## config.mk

```make
export PLATFORM = ihp-sg13g2
export DESIGN_NAME = gpio_input_debouncer
export DESIGN_NICKNAME = d
export VERILOG_FILES = /design/src/rtl/gpio_input_debouncer.sv
export SDC_FILE = /design/constraint.sdc
export NUM_CORES = 1
export LEC_CHECK = 0
export BUFFER_PORTS_ARGS = -buffer_cell sg13g2_buf_2
export CORE_ASPECT_RATIO = 0.6
export CORE_MARGIN = 20
export CORE_UTILIZATION = 35
export CTS_CLUSTER_SIZE = 8
export DETAILED_ROUTE_END_ITERATION = 10
export PLACE_DENSITY_LB_ADDON = 0.15
export SETUP_SLACK_MARGIN = 0.2
export SYNTH_ARGS = -nofsm -noshare
export SYNTH_HDL_FRONTEND = slang
export SYNTH_SLANG_ARGS = --single-unit
```

## constraint.sdc

```tcl
create_clock -name clock -period 5.5 [get_ports clock]
set_clock_uncertainty 0.1 [all_clocks]
set_input_delay 1.1 -clock clock [delete_from_list [all_inputs] [get_ports clock]]
set_output_delay 1.1 -clock clock [all_outputs]
set_load 0.05 [all_outputs]
```

## src/rtl/gpio_input_debouncer.sv

```systemverilog
// gpio_input_debouncer: per-bit 2-flop synchroniser, stability counter, debounced level and edge pulses
module gpio_input_debouncer #(
  parameter int GPIO_WIDTH = 3,
  parameter int DEBOUNCE_CYCLES = 500000,
  parameter logic [GPIO_WIDTH-1:0] RESET_VALUE = {GPIO_WIDTH{1'b0}}
)(
  input  logic                  clock,
  input  logic                  reset,
  input  logic [GPIO_WIDTH-1:0] gpio_raw,
  output logic [GPIO_WIDTH-1:0] gpio_debounced,
  output logic [GPIO_WIDTH-1:0] gpio_rise,
  output logic [GPIO_WIDTH-1:0] gpio_fall,
  output logic                  gpio_any_edge
);
  localparam int CW = (DEBOUNCE_CYCLES < 1) ? 1 : $clog2(DEBOUNCE_CYCLES + 1);
  localparam logic [CW-1:0] LAST = CW'(DEBOUNCE_CYCLES - 1);
  logic [GPIO_WIDTH-1:0] r_sync1, r_sync2, r_deb, r_rise, r_fall, w_accept;
  logic                  r_any;
  logic [CW-1:0]         r_cnt [GPIO_WIDTH];
  // a bit is accepted on the edge that completes its run of mismatching samples
  always_comb begin
    w_accept = '0;
    for (int i = 0; i < GPIO_WIDTH; i++)
      w_accept[i] = (r_sync2[i] != r_deb[i]) && (r_cnt[i] == LAST);
  end
  always_ff @(posedge clock or posedge reset) begin
    if (reset) begin
      r_sync1 <= RESET_VALUE;
      r_sync2 <= RESET_VALUE;
      r_deb   <= RESET_VALUE;
      r_rise  <= '0;
      r_fall  <= '0;
      r_any   <= 1'b0;
      for (int i = 0; i < GPIO_WIDTH; i++) r_cnt[i] <= '0;
    end else begin
      r_sync1 <= gpio_raw;
      r_sync2 <= r_sync1;
      r_deb   <= r_deb ^ w_accept;
      r_rise  <= w_accept & r_sync2;
      r_fall  <= w_accept & ~r_sync2;
      r_any   <= |w_accept;
      for (int i = 0; i < GPIO_WIDTH; i++)
        r_cnt[i] <= (r_sync2[i] == r_deb[i] || w_accept[i]) ? '0 : r_cnt[i] + 1'b1;
    end
  end
  assign gpio_debounced = r_deb;
  assign gpio_rise      = r_rise;
  assign gpio_fall      = r_fall;
  assign gpio_any_edge  = r_any;
endmodule

```

==> results of run 1 <==
[cell type report]
class	count	area [um^2]
fill	1092	10500
clock buffer	17	749
timing repair buffer	38	301
multi-input combinational	247	2690
inverter	14	76.2
clock inverter	7	38.1
sequential	73	3580
[cells by family (layout without fill, tap and decap cells)]
group                  after synthesis  after routing
buffers and inverters               26             76
multiplexers                         4              4
AO/OA/AOI/OAI                       16             16
flip-flops                          73             73
XOR/XNOR                            47             47
AND/OR/NAND/NOR                    180            180
[layout by cell type (no fill, tap or decap)]
cell type / synthesis / final
nand3b_1: 2 / 2
inv_1: 14 / 21
or2_1: 4 / 4
nor3_2: 4 / 4
and3_1: 3 / 3
xnor2_1: 32 / 32
nor2_1: 24 / 24
nand2_1: 12 / 12
nor2b_1: 6 / 6
nand4_1: 19 / 19
buf_16: 0 / 16
or4_1: 4 / 4
nor4_2: 1 / 1
nor3_1: 51 / 51
o21ai_1: 6 / 6
a21oi_1: 6 / 6
and2_1: 2 / 2
buf_2: 1 / 14
nor4_1: 17 / 17
dfrbpq_1: 73 / 73
nand2b_1: 4 / 4
buf_1: 9 / 24
a221oi_1: 4 / 4
and4_1: 6 / 6
or3_2: 1 / 1
mux2_1: 4 / 4
nand3_1: 17 / 17
buf_8: 2 / 1
xor2_1: 15 / 15
or3_1: 3 / 3
[critical path, stage by stage]
cell and delay, ns:
buf_2 0.06, inv_1 0.11, buf_1 0.22, buf_1 0.24, buf_1 0.25
[through the flow]
step	total power (uW)	utilization [%]	setup slack (ns)	std cells
2_1_floorplan	750	-	2.82	346
3_3_place_gp	756	37.1	3.22	372
3_5_place_dp	757	37.1	3.18	372
4_1_cts	1380	41.5	3.48	396
5_1_grt	1400	41.5	3.41	396
6_report	1370	41.5	3.52	396
[sequential cells by signal, indices dropped and copies added, names as in the netlist]
name / count
gpio_rise: 3
r_cnt: 57
gpio_debounced: 3
r_sync2: 3
r_sync1: 3
gpio_any_edge: 1
gpio_fall: 3
[worst max path at each step]
stage          startpoint             to  depth (start not counted)
4_1_cts             reset      r_cnt[31]                          5
5_1_grt             reset     r_sync1[2]                          5
3_3_place_gp        reset      r_cnt[30]                          5
3_5_place_dp        reset      r_cnt[31]                          5
2_1_floorplan       reset  gpio_any_edge                          1
6_report            reset     r_sync1[2]                          5
[metal layers]
metal,wire length [um],vias to the layer above
Metal1,-,1391
Metal2,4770,1208
Metal3,5540,22
Metal4,65,0
Metal5,0,-
[report_power, final]
group          total [uW]  switching, uW  internal [uW]
Sequential            731           5.49            725
Combinational        19.1           12.8           6.25
Clock                 617            178            438
Total                1370            196           1170
==> run metrics, run 1 <==
failing checks fanout limit; global-route wire length before repair around 17000 um; n_taps 0; WHS between 0.09 and 0.1 ns; Slew Limit Fails 0; Antenna Nets Post-Route 0; Sink Count 73; PostCTS Resize Cnt 0; Worst Hold End r_sync2[0]; gr ovfl total 0; Metal2 Use GR approximately 9.8%; top cells by count, synth 73 x dfrbpq_1, 51 x nor3_1, 32 x xnor2_1, 24 x nor2_1, 19 x nand4_1; Ports 15; count of input and output buffers 14; post-synthesis simple-gate area fraction approximately 27%; die width roughly 220 um; design area 7430 um^2; via count approximately 2600; share of the synthesized area in the top cell type between 50% and 60%; min-delay src r_sync1[0]; Register-to-Register Path Depth 6; gr busiest metal Metal2; Total GRT Usage ~4.7%; Initial DRC Count 95; DIE HEIGHT 145 um; CTS tree built; mux contribution to synthesized area 1.12%; Worst slew margin between 80% and 90%; status finished, violations left; Worst Hold Depth 0; die area 31300 um^2; # rows 27; Residual DRC 0; DRT Wirelength between 10000 and 15000 um; Avg Cell Area, Syn ~19 um^2; Fin Setup TNS 0 ns; largest net degree at the start of global routing 17; worst path required time between 5 and 6 ns; power density over the cells about 180 nW/um^2; Hold Violations, Final 0; Seq/Total Area, Yosys a little under three fifths; post-synthesis cell area ~6500 um^2; CP startpoint kind primary input; initial core utilization between 30% and 40%; Compound-Gate Fraction of Synth Area 2.58%; Crit Path Max Fanout 8; Distinct cells, synth 29; synth-to-layout area growth 15.0%; RR Startpoint r_cnt[0]; Placed Area between 6000 and 7000 um^2; fin crit share 36.0%; H-tree levels 4; max-fanout violation count 1; worst r2r dst r_cnt[9]; main flop type after synthesis dfrbpq_1; final setup violation count 0; Synth area leader dfrbpq_1; clock slew at reported path FFs 0.03 ns; Max-Cap Viols 0; clk buf depth 2; CP Class primary input to asynchronous set/reset pin; drt wl/cell between 20 and 30 um; core area about 18000 um^2; Post-CTS Setup Inserts 0; Worst setup EP type asynchronous set/reset pin; IR drop worst, VDD between 1500 and 2000 uV; fmax ~0.5 GHz; Yosys reg bits 73; Post-Syn Instances roughly 350; main combinational cell family by area after synthesis simple AND/OR/NAND/NOR gates; Data arrival, critical path slightly below 2 ns; Hold WC Path Type flop to flop; vias in the first global route slightly below 3000; fin nets 396; RSZ-0062 raised after global routing no; Vias/cell around 6.6; TritonCTS Buffers 17; DR pass1 iterations 4; hpwl dp 7670 um; placer congestion estimate around 0.45; initial antenna violation count 0; Metal3 global-route usage under 10%; LEAKAGE 0.688 uW; hold_buf cts 0; ranking of synthesized cells by area dfrbpq_1 55%, xnor2_1 7.2%, nor3_1 7.2%, xor2_1 3.4%, nand4_1 3.2%; xor/xnor share of the synthesized area about a tenth; synth warn 1; Root Buffer buf_8; Metal4 Usage GRT 0%; Final min period between 1.5 and 2 ns; syn_nets around 350; most frequent cell after synthesis dfrbpq_1; worst skew pair latency about 0.3 ns; worst slew pin tran 0.452 ns; Antenna diodes 0; R2R Setup Slk 3.92 ns; ratio of cells with drive above 1 in the final layout 9.34%
Power figures use the tool's default switching activity.
==> inputs of run 2 (changes only) <==
Clock period 5.5 ns to 1.84 ns, I/O delays scaled along.
==> run 2 against run 1 <==
  * The flow still finishes with violations (fanout limit)
  * Utilization rose by 0.19 points
  * Flip-flop and latch count is the same
  * Sequential power rose to 3.0 times the previous value
  * Highest routed layer is now Metal5
  * Critical path type is now flop to flop
  * Critical endpoint is now r_cnt[37]
  * Non-clock buffer count up 4
  * Cell area rose by 0.46%
  * Sequential share of layout area is 0.22 points lower
  * Hold slack worse by 0.028 ns
  * Register-to-register slack worse by 3.5 ns
  * Cell count up 1.0%
==> run metrics, run 2 (same netlist as run 1, synthesis figures left out) <==
DIE HEIGHT 145 um (unchanged); hpwl dp 7340 um (was 7670 um); Crit Path Max Fanout 8 (unchanged); Antenna Nets Post-Route 0 (unchanged); via count 2617 (was 2621); commonest non-fill, non-tap cell in the layout dfrbpq_1 (unchanged); Final min period 1.43 ns; DRT Wirelength 10000 um (was 10400 um); core area 17900 um^2 (unchanged); Residual DRC 0 (unchanged); WHS 0.0642 ns (was 0.0924 ns); initial antenna violation count 0 (unchanged); # rows 27 (unchanged); failing checks fanout limit (unchanged); Initial DRC Count 205 (was 95); gr ovfl total 0 (unchanged); TritonCTS Buffers 17 (unchanged); R2R Setup Slk 0.41 ns (was 3.92 ns); IR drop worst, VDD 10900 uV (was 1720 uV); DR pass1 iterations 4 (unchanged); placer congestion estimate 0.456 (was 0.453); Most flops, register r_cnt (unchanged); Post-CTS Setup Inserts 0 (unchanged); min-delay src gpio_raw[2] (was r_sync1[0]); initial core utilization 36.1% (unchanged); final setup violation count 0 (unchanged); Vias/cell 6.54 (was 6.62); n_taps 0 (unchanged); clock slew at reported path FFs 0.03 ns (about the same); Total GRT Usage 4.53% (was 4.71%); clk buf depth 2 (unchanged); Hold Violations, Final 0 (unchanged); CP startpoint kind flop (was primary input); fmax roughly 0.70 GHz; Data arrival, critical path 1.48 ns (was 1.99 ns); placed insts 376 (was 372); Register-to-Register Path Depth 4 (was 6); Ports 15 (unchanged); post-layout util 41.7% (was 41.5%); synth-to-layout area growth 15.5% (was 15.0%); Worst slew margin 83.8% (was 82.0%); Worst setup endpoint r_cnt[37] (was r_sync1[2]); power density over the cells 547 nW/um^2 (was 184 nW/um^2); Fin Setup TNS 0 ns (unchanged); RR Startpoint r_cnt[24] (was r_cnt[0]); status finished, violations left (unchanged); fin nets 400 (was 396); max reg flops 57 (unchanged); PostCTS Resize Cnt 0 (unchanged); vias in the first global route 2778 (was 2903); worst path required time 1.88 ns (was 5.51 ns); source of the critical timing path r_cnt[24] (was reset); Layout Cells excl Fill 400 (was 396); CP Class flop to flop (was primary input to asynchronous set/reset pin); Worst setup EP type flop (was asynchronous set/reset pin); max-fanout violation count 1 (unchanged); Slew Limit Fails 0 (unchanged); largest net degree at the start of global routing 17 (unchanged); Hold WC Path Type primary input to flop (was flop to flop); Sink Count 73 (unchanged); drt wl/cell 25.0 um (was 26.2 um); hold_buf cts 0 (unchanged); Max-Cap Viols 0 (unchanged); commonest non-fill, non-tap cells in the layout 73 x dfrbpq_1, 51 x nor3_1, 32 x xnor2_1 (unchanged); CTS tree built (unchanged); RSZ-0062 raised after global routing no (unchanged); die area 31300 um^2 (unchanged); H-tree levels 4 (unchanged); worst r2r dst r_cnt[37] (was r_cnt[9]); Antenna diodes 0 (unchanged); fin crit share 77.8%; ratio of cells with drive above 1 in the final layout 10.0% (was 9.34%); LEAKAGE 0.692 uW (was 0.688 uW); fill count 1075 (was 1092); global-route wire length before repair 16400 um (was 17200 um); count of input and output buffers 14 (unchanged); worst slew pin tran 0.407 ns (was 0.452 ns); worst skew pair latency 0.29 ns (was 0.30 ns); Root Buffer buf_8 (unchanged); die width 215 um (unchanged)
[run 2: changes by cell type in the layout (fill, tap and decap cells not counted), sizes merged]
cell,change
buf,+4
[run 2: stage by stage]
step | worst slack, ns | total power, uW | area [um^2]
after global placement | 0.466 | 2260 | 6670
after CTS | 0.416 | 4120 | 7460
after global routing | 0.217 | 4190 | 7460
after floorplan | 0.530 | 2240 | 6460
after detailed placement | 0.439 | 2260 | 6670
final | 0.409 | 4080 | 7460
[run 2: worst min path at each step]
stage	endpoint	slack [ns]	depth (start not counted)
after floorplan	r_sync2[0]	0.08	0
after global placement	r_sync2[1]	0.09	0
after detailed placement	r_sync2[2]	0.09	0
after CTS	r_sync1[0]	0.04	1
after global routing	r_sync1[0]	0.04	1
final	r_sync1[2]	0.06	1
[run 2: worst max-delay path, cell delays in order (launching register included)]
cell and delay [ns]:
dfrbpq_1 0.23, nand4_1 0.37, nor2_1 0.31, a21oi_1 0.12
nor4_1 0.16
[run 2: report_power, final]
part	internal, uW	total (uW)	switching, uW
Combinational	19.6	58.8	39.1
Clock	1310	1840	527
Sequential	2170	2180	14.8
Total	3500	4080	580
[run 2: area by class of cell]
class | instances | area, um^2 | area share [%]
sequential | 73 | 3580 | 47.9
multi-input combinational | 247 | 2690 | 36.0
clock buffer | 17 | 749 | 10.0
timing repair buffer | 42 | 334 | 4.47
inverter | 14 | 78.0 | 1.05
clock inverter | 7 | 38.1 | 0.511
[run 2: per-layer routing]
layer / track usage [%] / up-vias / routed length [um]
Metal5: 0 / - / 8
Metal4: 0 / 4 / 49
Metal3: 8.40 / 18 / 5050
Metal2: 9.82 / 1194 / 4900
Metal1: - / 1401 / -
==> inputs of run 3 (changes only) <==
Settings changed: ABC_AREA set to 1.
Clock period 1.84 ns to 1.2 ns, I/O delays scaled along.
==> run 3 against run 2 <==
  * The run ends with fanout limit, setup timing unresolved
  * Via count rose by 14%
  * Power rose by 57%
  * Worst setup slack got worse by 0.92 ns
  * Critical path type unchanged
  * First-iteration DRC count fell by 51%
  * Synthesized area fell by 10%
  * Clock power rose by 58%
  * Non-clock buffer count rose by 167
  * Sequential share of layout area fell by 8.3 points
  * Sequential power rose by 53%
  * Critical path depth rose by 16
  * Hold slack improved by 0.028 ns
  * Utilization rose by 16 points
==> run metrics, run 3 <==
Final min period 1.71 ns (was 1.43 ns); synth-to-layout area growth 56.5% (was 15.5%); commonest non-fill, non-tap cells in the layout 148 x buf_1, 62 x dfrbpq_1, 52 x nor3_2 (was 73 x dfrbpq_1, 51 x nor3_1, 32 x xnor2_1); worst slew pin tran 0.195 ns (was 0.407 ns); CP startpoint kind flop (unchanged); Worst slew margin 92.2% (was 83.8%); failing checks fanout limit, setup timing (was fanout limit); drt wl/cell 19.0 um (was 25.0 um); Total GRT Usage 5.21% (was 4.53%); largest net degree at the start of global routing 17 (unchanged); CTS tree built (unchanged); Hold WC Path Type flop to flop (was primary input to flop); DIE HEIGHT 140 um (was 145 um); hpwl dp 6830 um (was 7340 um); IR drop worst, VDD 17200 uV (was 10900 uV); placer congestion estimate 0.478 (was 0.456); fin crit share 142% (was 77.8%); Antenna Nets Post-Route 0 (unchanged); max-fanout violation count 1 (unchanged); via count 2983 (was 2617); initial antenna violation count 0 (unchanged); n_taps 0 (unchanged); power density over the cells 707 nW/um^2 (was 547 nW/um^2); Crit Path Max Fanout 2 (was 8); Power Internal 5470 uW (was 3500 uW); Most flops, register r_cnt (unchanged); CP Class flop to flop (unchanged); final setup violation count 48 (was 0); CP Buf/Inv Count 15 (was 0); share of the synthesized area in the top cell type 61.7% (was 55.4%); Seq/Total Area, Yosys 61.7% (was 55.4%); RSZ-0062 raised after global routing yes (was no); gr ovfl total 0 (unchanged); Worst setup EP type flop (unchanged); syn_nets 343 (was 351); Yosys reg bits 73 (unchanged); die area 28800 um^2 (was 31300 um^2); P_sw 943 uW (was 580 uW); main flop type after synthesis dfrbpq_1 (unchanged); initial core utilization 37.0% (was 36.1%); crit-path leading delay family buffers and inverters (was simple AND/OR/NAND/NOR gates); clock power share 45.2% (was 45.0%); placed insts 456 (was 376); synth warn 1 (unchanged); Initial DRC Count 100 (was 205); # rows 25 (was 27); ratio of cells with drive above 1 in the final layout 36.8% (was 10.0%); Avg Cell Area, Syn 17.1 um^2 (was 18.7 um^2); vias in the first global route 3032 (was 2778); PnR worst setup slack -0.509 ns (was 0.409 ns); H-tree levels 4 (unchanged); Hold Violations, Final 0 (unchanged); LEAKAGE 0.473 uW (was 0.692 uW); Data arrival, critical path 1.78 ns (was 1.48 ns); sw frac 14.7% (was 14.2%); Critical Path Max Stage Delay 0.18 ns (was 0.37 ns); status finished, violations left (unchanged); count of input and output buffers 14 (unchanged); Distinct cells, synth 23 (was 29); worst skew pair latency 0.29 ns (about the same); clk buf depth 2 (unchanged); Synth area leader dfrbpq_1 (unchanged); Ports 15 (unchanged); Slew Limit Fails 0 (unchanged); Comb pwr share 2.8% (was 1.4%); Post-Syn Instances 338 (was 346); fin nets 568 (was 400); commonest non-fill, non-tap cell in the layout buf_1 (was dfrbpq_1); DP Worst Slack -0.435 ns (was 0.439 ns); clock slew at reported path FFs 0.03 ns (about the same); Reg power frac 52.0% (was 53.5%); core area 15600 um^2 (was 17900 um^2); Layout Cells excl Fill 573 (was 400); Sink Count 73 (unchanged); ranking of synthesized cells by area dfrbpq_1 62%, nor2_1 9.1%, nor3_1 8.0%, inv_1 4.5%, nand2_1 2.6% (was dfrbpq_1 55%, xnor2_1 7.2%, nor3_1 7.2%, xor2_1 3.4%, nand4_1 3.2%); die width 206 um (was 215 um); Root Buffer buf_8 (unchanged); cell mode on critical path buf_1; crit path max-delay cell type dfrbpq_2 (was nand4_1); post-synthesis cell area 5790 um^2 (was 6460 um^2); top cells by count, synth 73 x dfrbpq_1, 73 x nor2_1, 51 x nor3_1, 48 x inv_1, 21 x nand2_1 (was 73 x dfrbpq_1, 51 x nor3_1, 32 x xnor2_1, 24 x nor2_1, 19 x nand4_1); Antenna diodes 0 (unchanged); Vias/cell 5.21 (was 6.54); DR pass1 iterations 4 (unchanged); fmax 0.585 GHz (was 0.699 GHz); CP Cell Sequence nand2_2 -> nor2b_2 -> nand2_2 -> buf_1 -> buf_2 -> buf_2 -> buf_1 -> buf_1 -> buf_1 -> buf_1 -> buf_1 -> buf_1 -> buf_1 -> buf_1 -> buf_1 -> buf_1 -> buf_2 -> inv_4 -> nor2_2 -> nor3_2 (was nand4_1 -> nor2_1 -> a21oi_1 -> nor4_1); global-route wire length before repair 17100 um (was 16400 um); DRT Wirelength 10900 um (was 10000 um); max reg flops 57 (unchanged); worst path required time 1.27 ns (was 1.88 ns); Max-Cap Viols 0 (unchanged); TritonCTS Buffers 17 (unchanged); Residual DRC 0 (unchanged)
==> run 3: layout make-up <==
cell class                 count  area [um^2]
fill                         852         6580
sequential                    73         3600
multi-input combinational    214         2410
timing repair buffer         209         1920
clock buffer                  22          786
inverter                      48          312
clock inverter                 7         38.1
==> run 3: worst paths after layout <==
check	from	to	slack (ns)	cells past startpoint
hold / removal	r_sync1[1]	r_sync2[1]	0.09	0
setup / recovery	r_cnt[38]	r_cnt[42]	-0.51	20
max in group asynchronous	reset	r_cnt[28]	0.60	4
min in group asynchronous	reset	r_cnt[41]	0.19	3
hold reg to reg	r_sync1[1]	r_sync2[1]	0.09	0
setup reg to reg	r_cnt[38]	r_cnt[42]	-0.51	20
==> run 3: cell families (layout without fill, tap and decap cells) <==
group           after synthesis  count (layout)  share of synthesized area [%]
compound gates                2               2                          0.313
buf+inv                      51             286                           4.89
xor+xnor                      4               4                           1.00
flops                        73              73                           61.7
simple gates                208             208                           32.1
==> run 3: metrics by stage <==
stage | TNS [ns] | area [um^2] | total power, uW | utilization, % | hold slack [ns]
floorplan | -5.86 | 5920 | 3420 | - | 0.0836
global placement | -7.26 | 6870 | 3490 | 43.9 | 0.0839
detailed placement | -8.30 | 6870 | 3490 | 43.9 | 0.0860
CTS | -11.74 | 8580 | 6430 | 54.8 | 0.0875
global route | -21.75 | 9060 | 6580 | 57.9 | 0.0982
finish | -14.75 | 9060 | 6410 | 57.9 | 0.0925
==> run 3: what timing repair did <==
item,4_1_cts,5_1_grt
resized for setup,73,67
setup buffers,67,18
hold buffers,3,0
endpoints found under the hold margin,3,0
setup endpoints to repair,65,70
pin swaps,25,32
==> run 3: power by group through the flow <==
stage	combinational, uW	clock (uW)	sequential, uW
finish	181	2900	3330
global route	195	3050	3330
CTS	157	2950	3330
detailed placement	129	0	3360
global placement	128	0	3360
floorplan	64.4	0	3360
==> run 3: layer usage <==
metal,GRT usage [%],wire length [um]
Metal3,8.86,4900
Metal2,12.1,5650
Metal5,0,0
Metal4,0.281,370
==> run 3: worst register-to-register path: stages (launching register included) <==
cell and delay [ns]:
dfrbpq_2 0.18, nand2_2 0.06, nor2b_2 0.07, nand2_2 0.07
buf_1 0.08, buf_2 0.08, buf_2 0.07, buf_1 0.06
buf_1 0.06, buf_1 0.07, buf_1 0.07, buf_1 0.06
buf_1 0.06, buf_1 0.07, buf_1 0.07, buf_1 0.06
buf_1 0.06, buf_2 0.08, inv_4 0.03, nor2_2 0.03
nor3_2 0.08
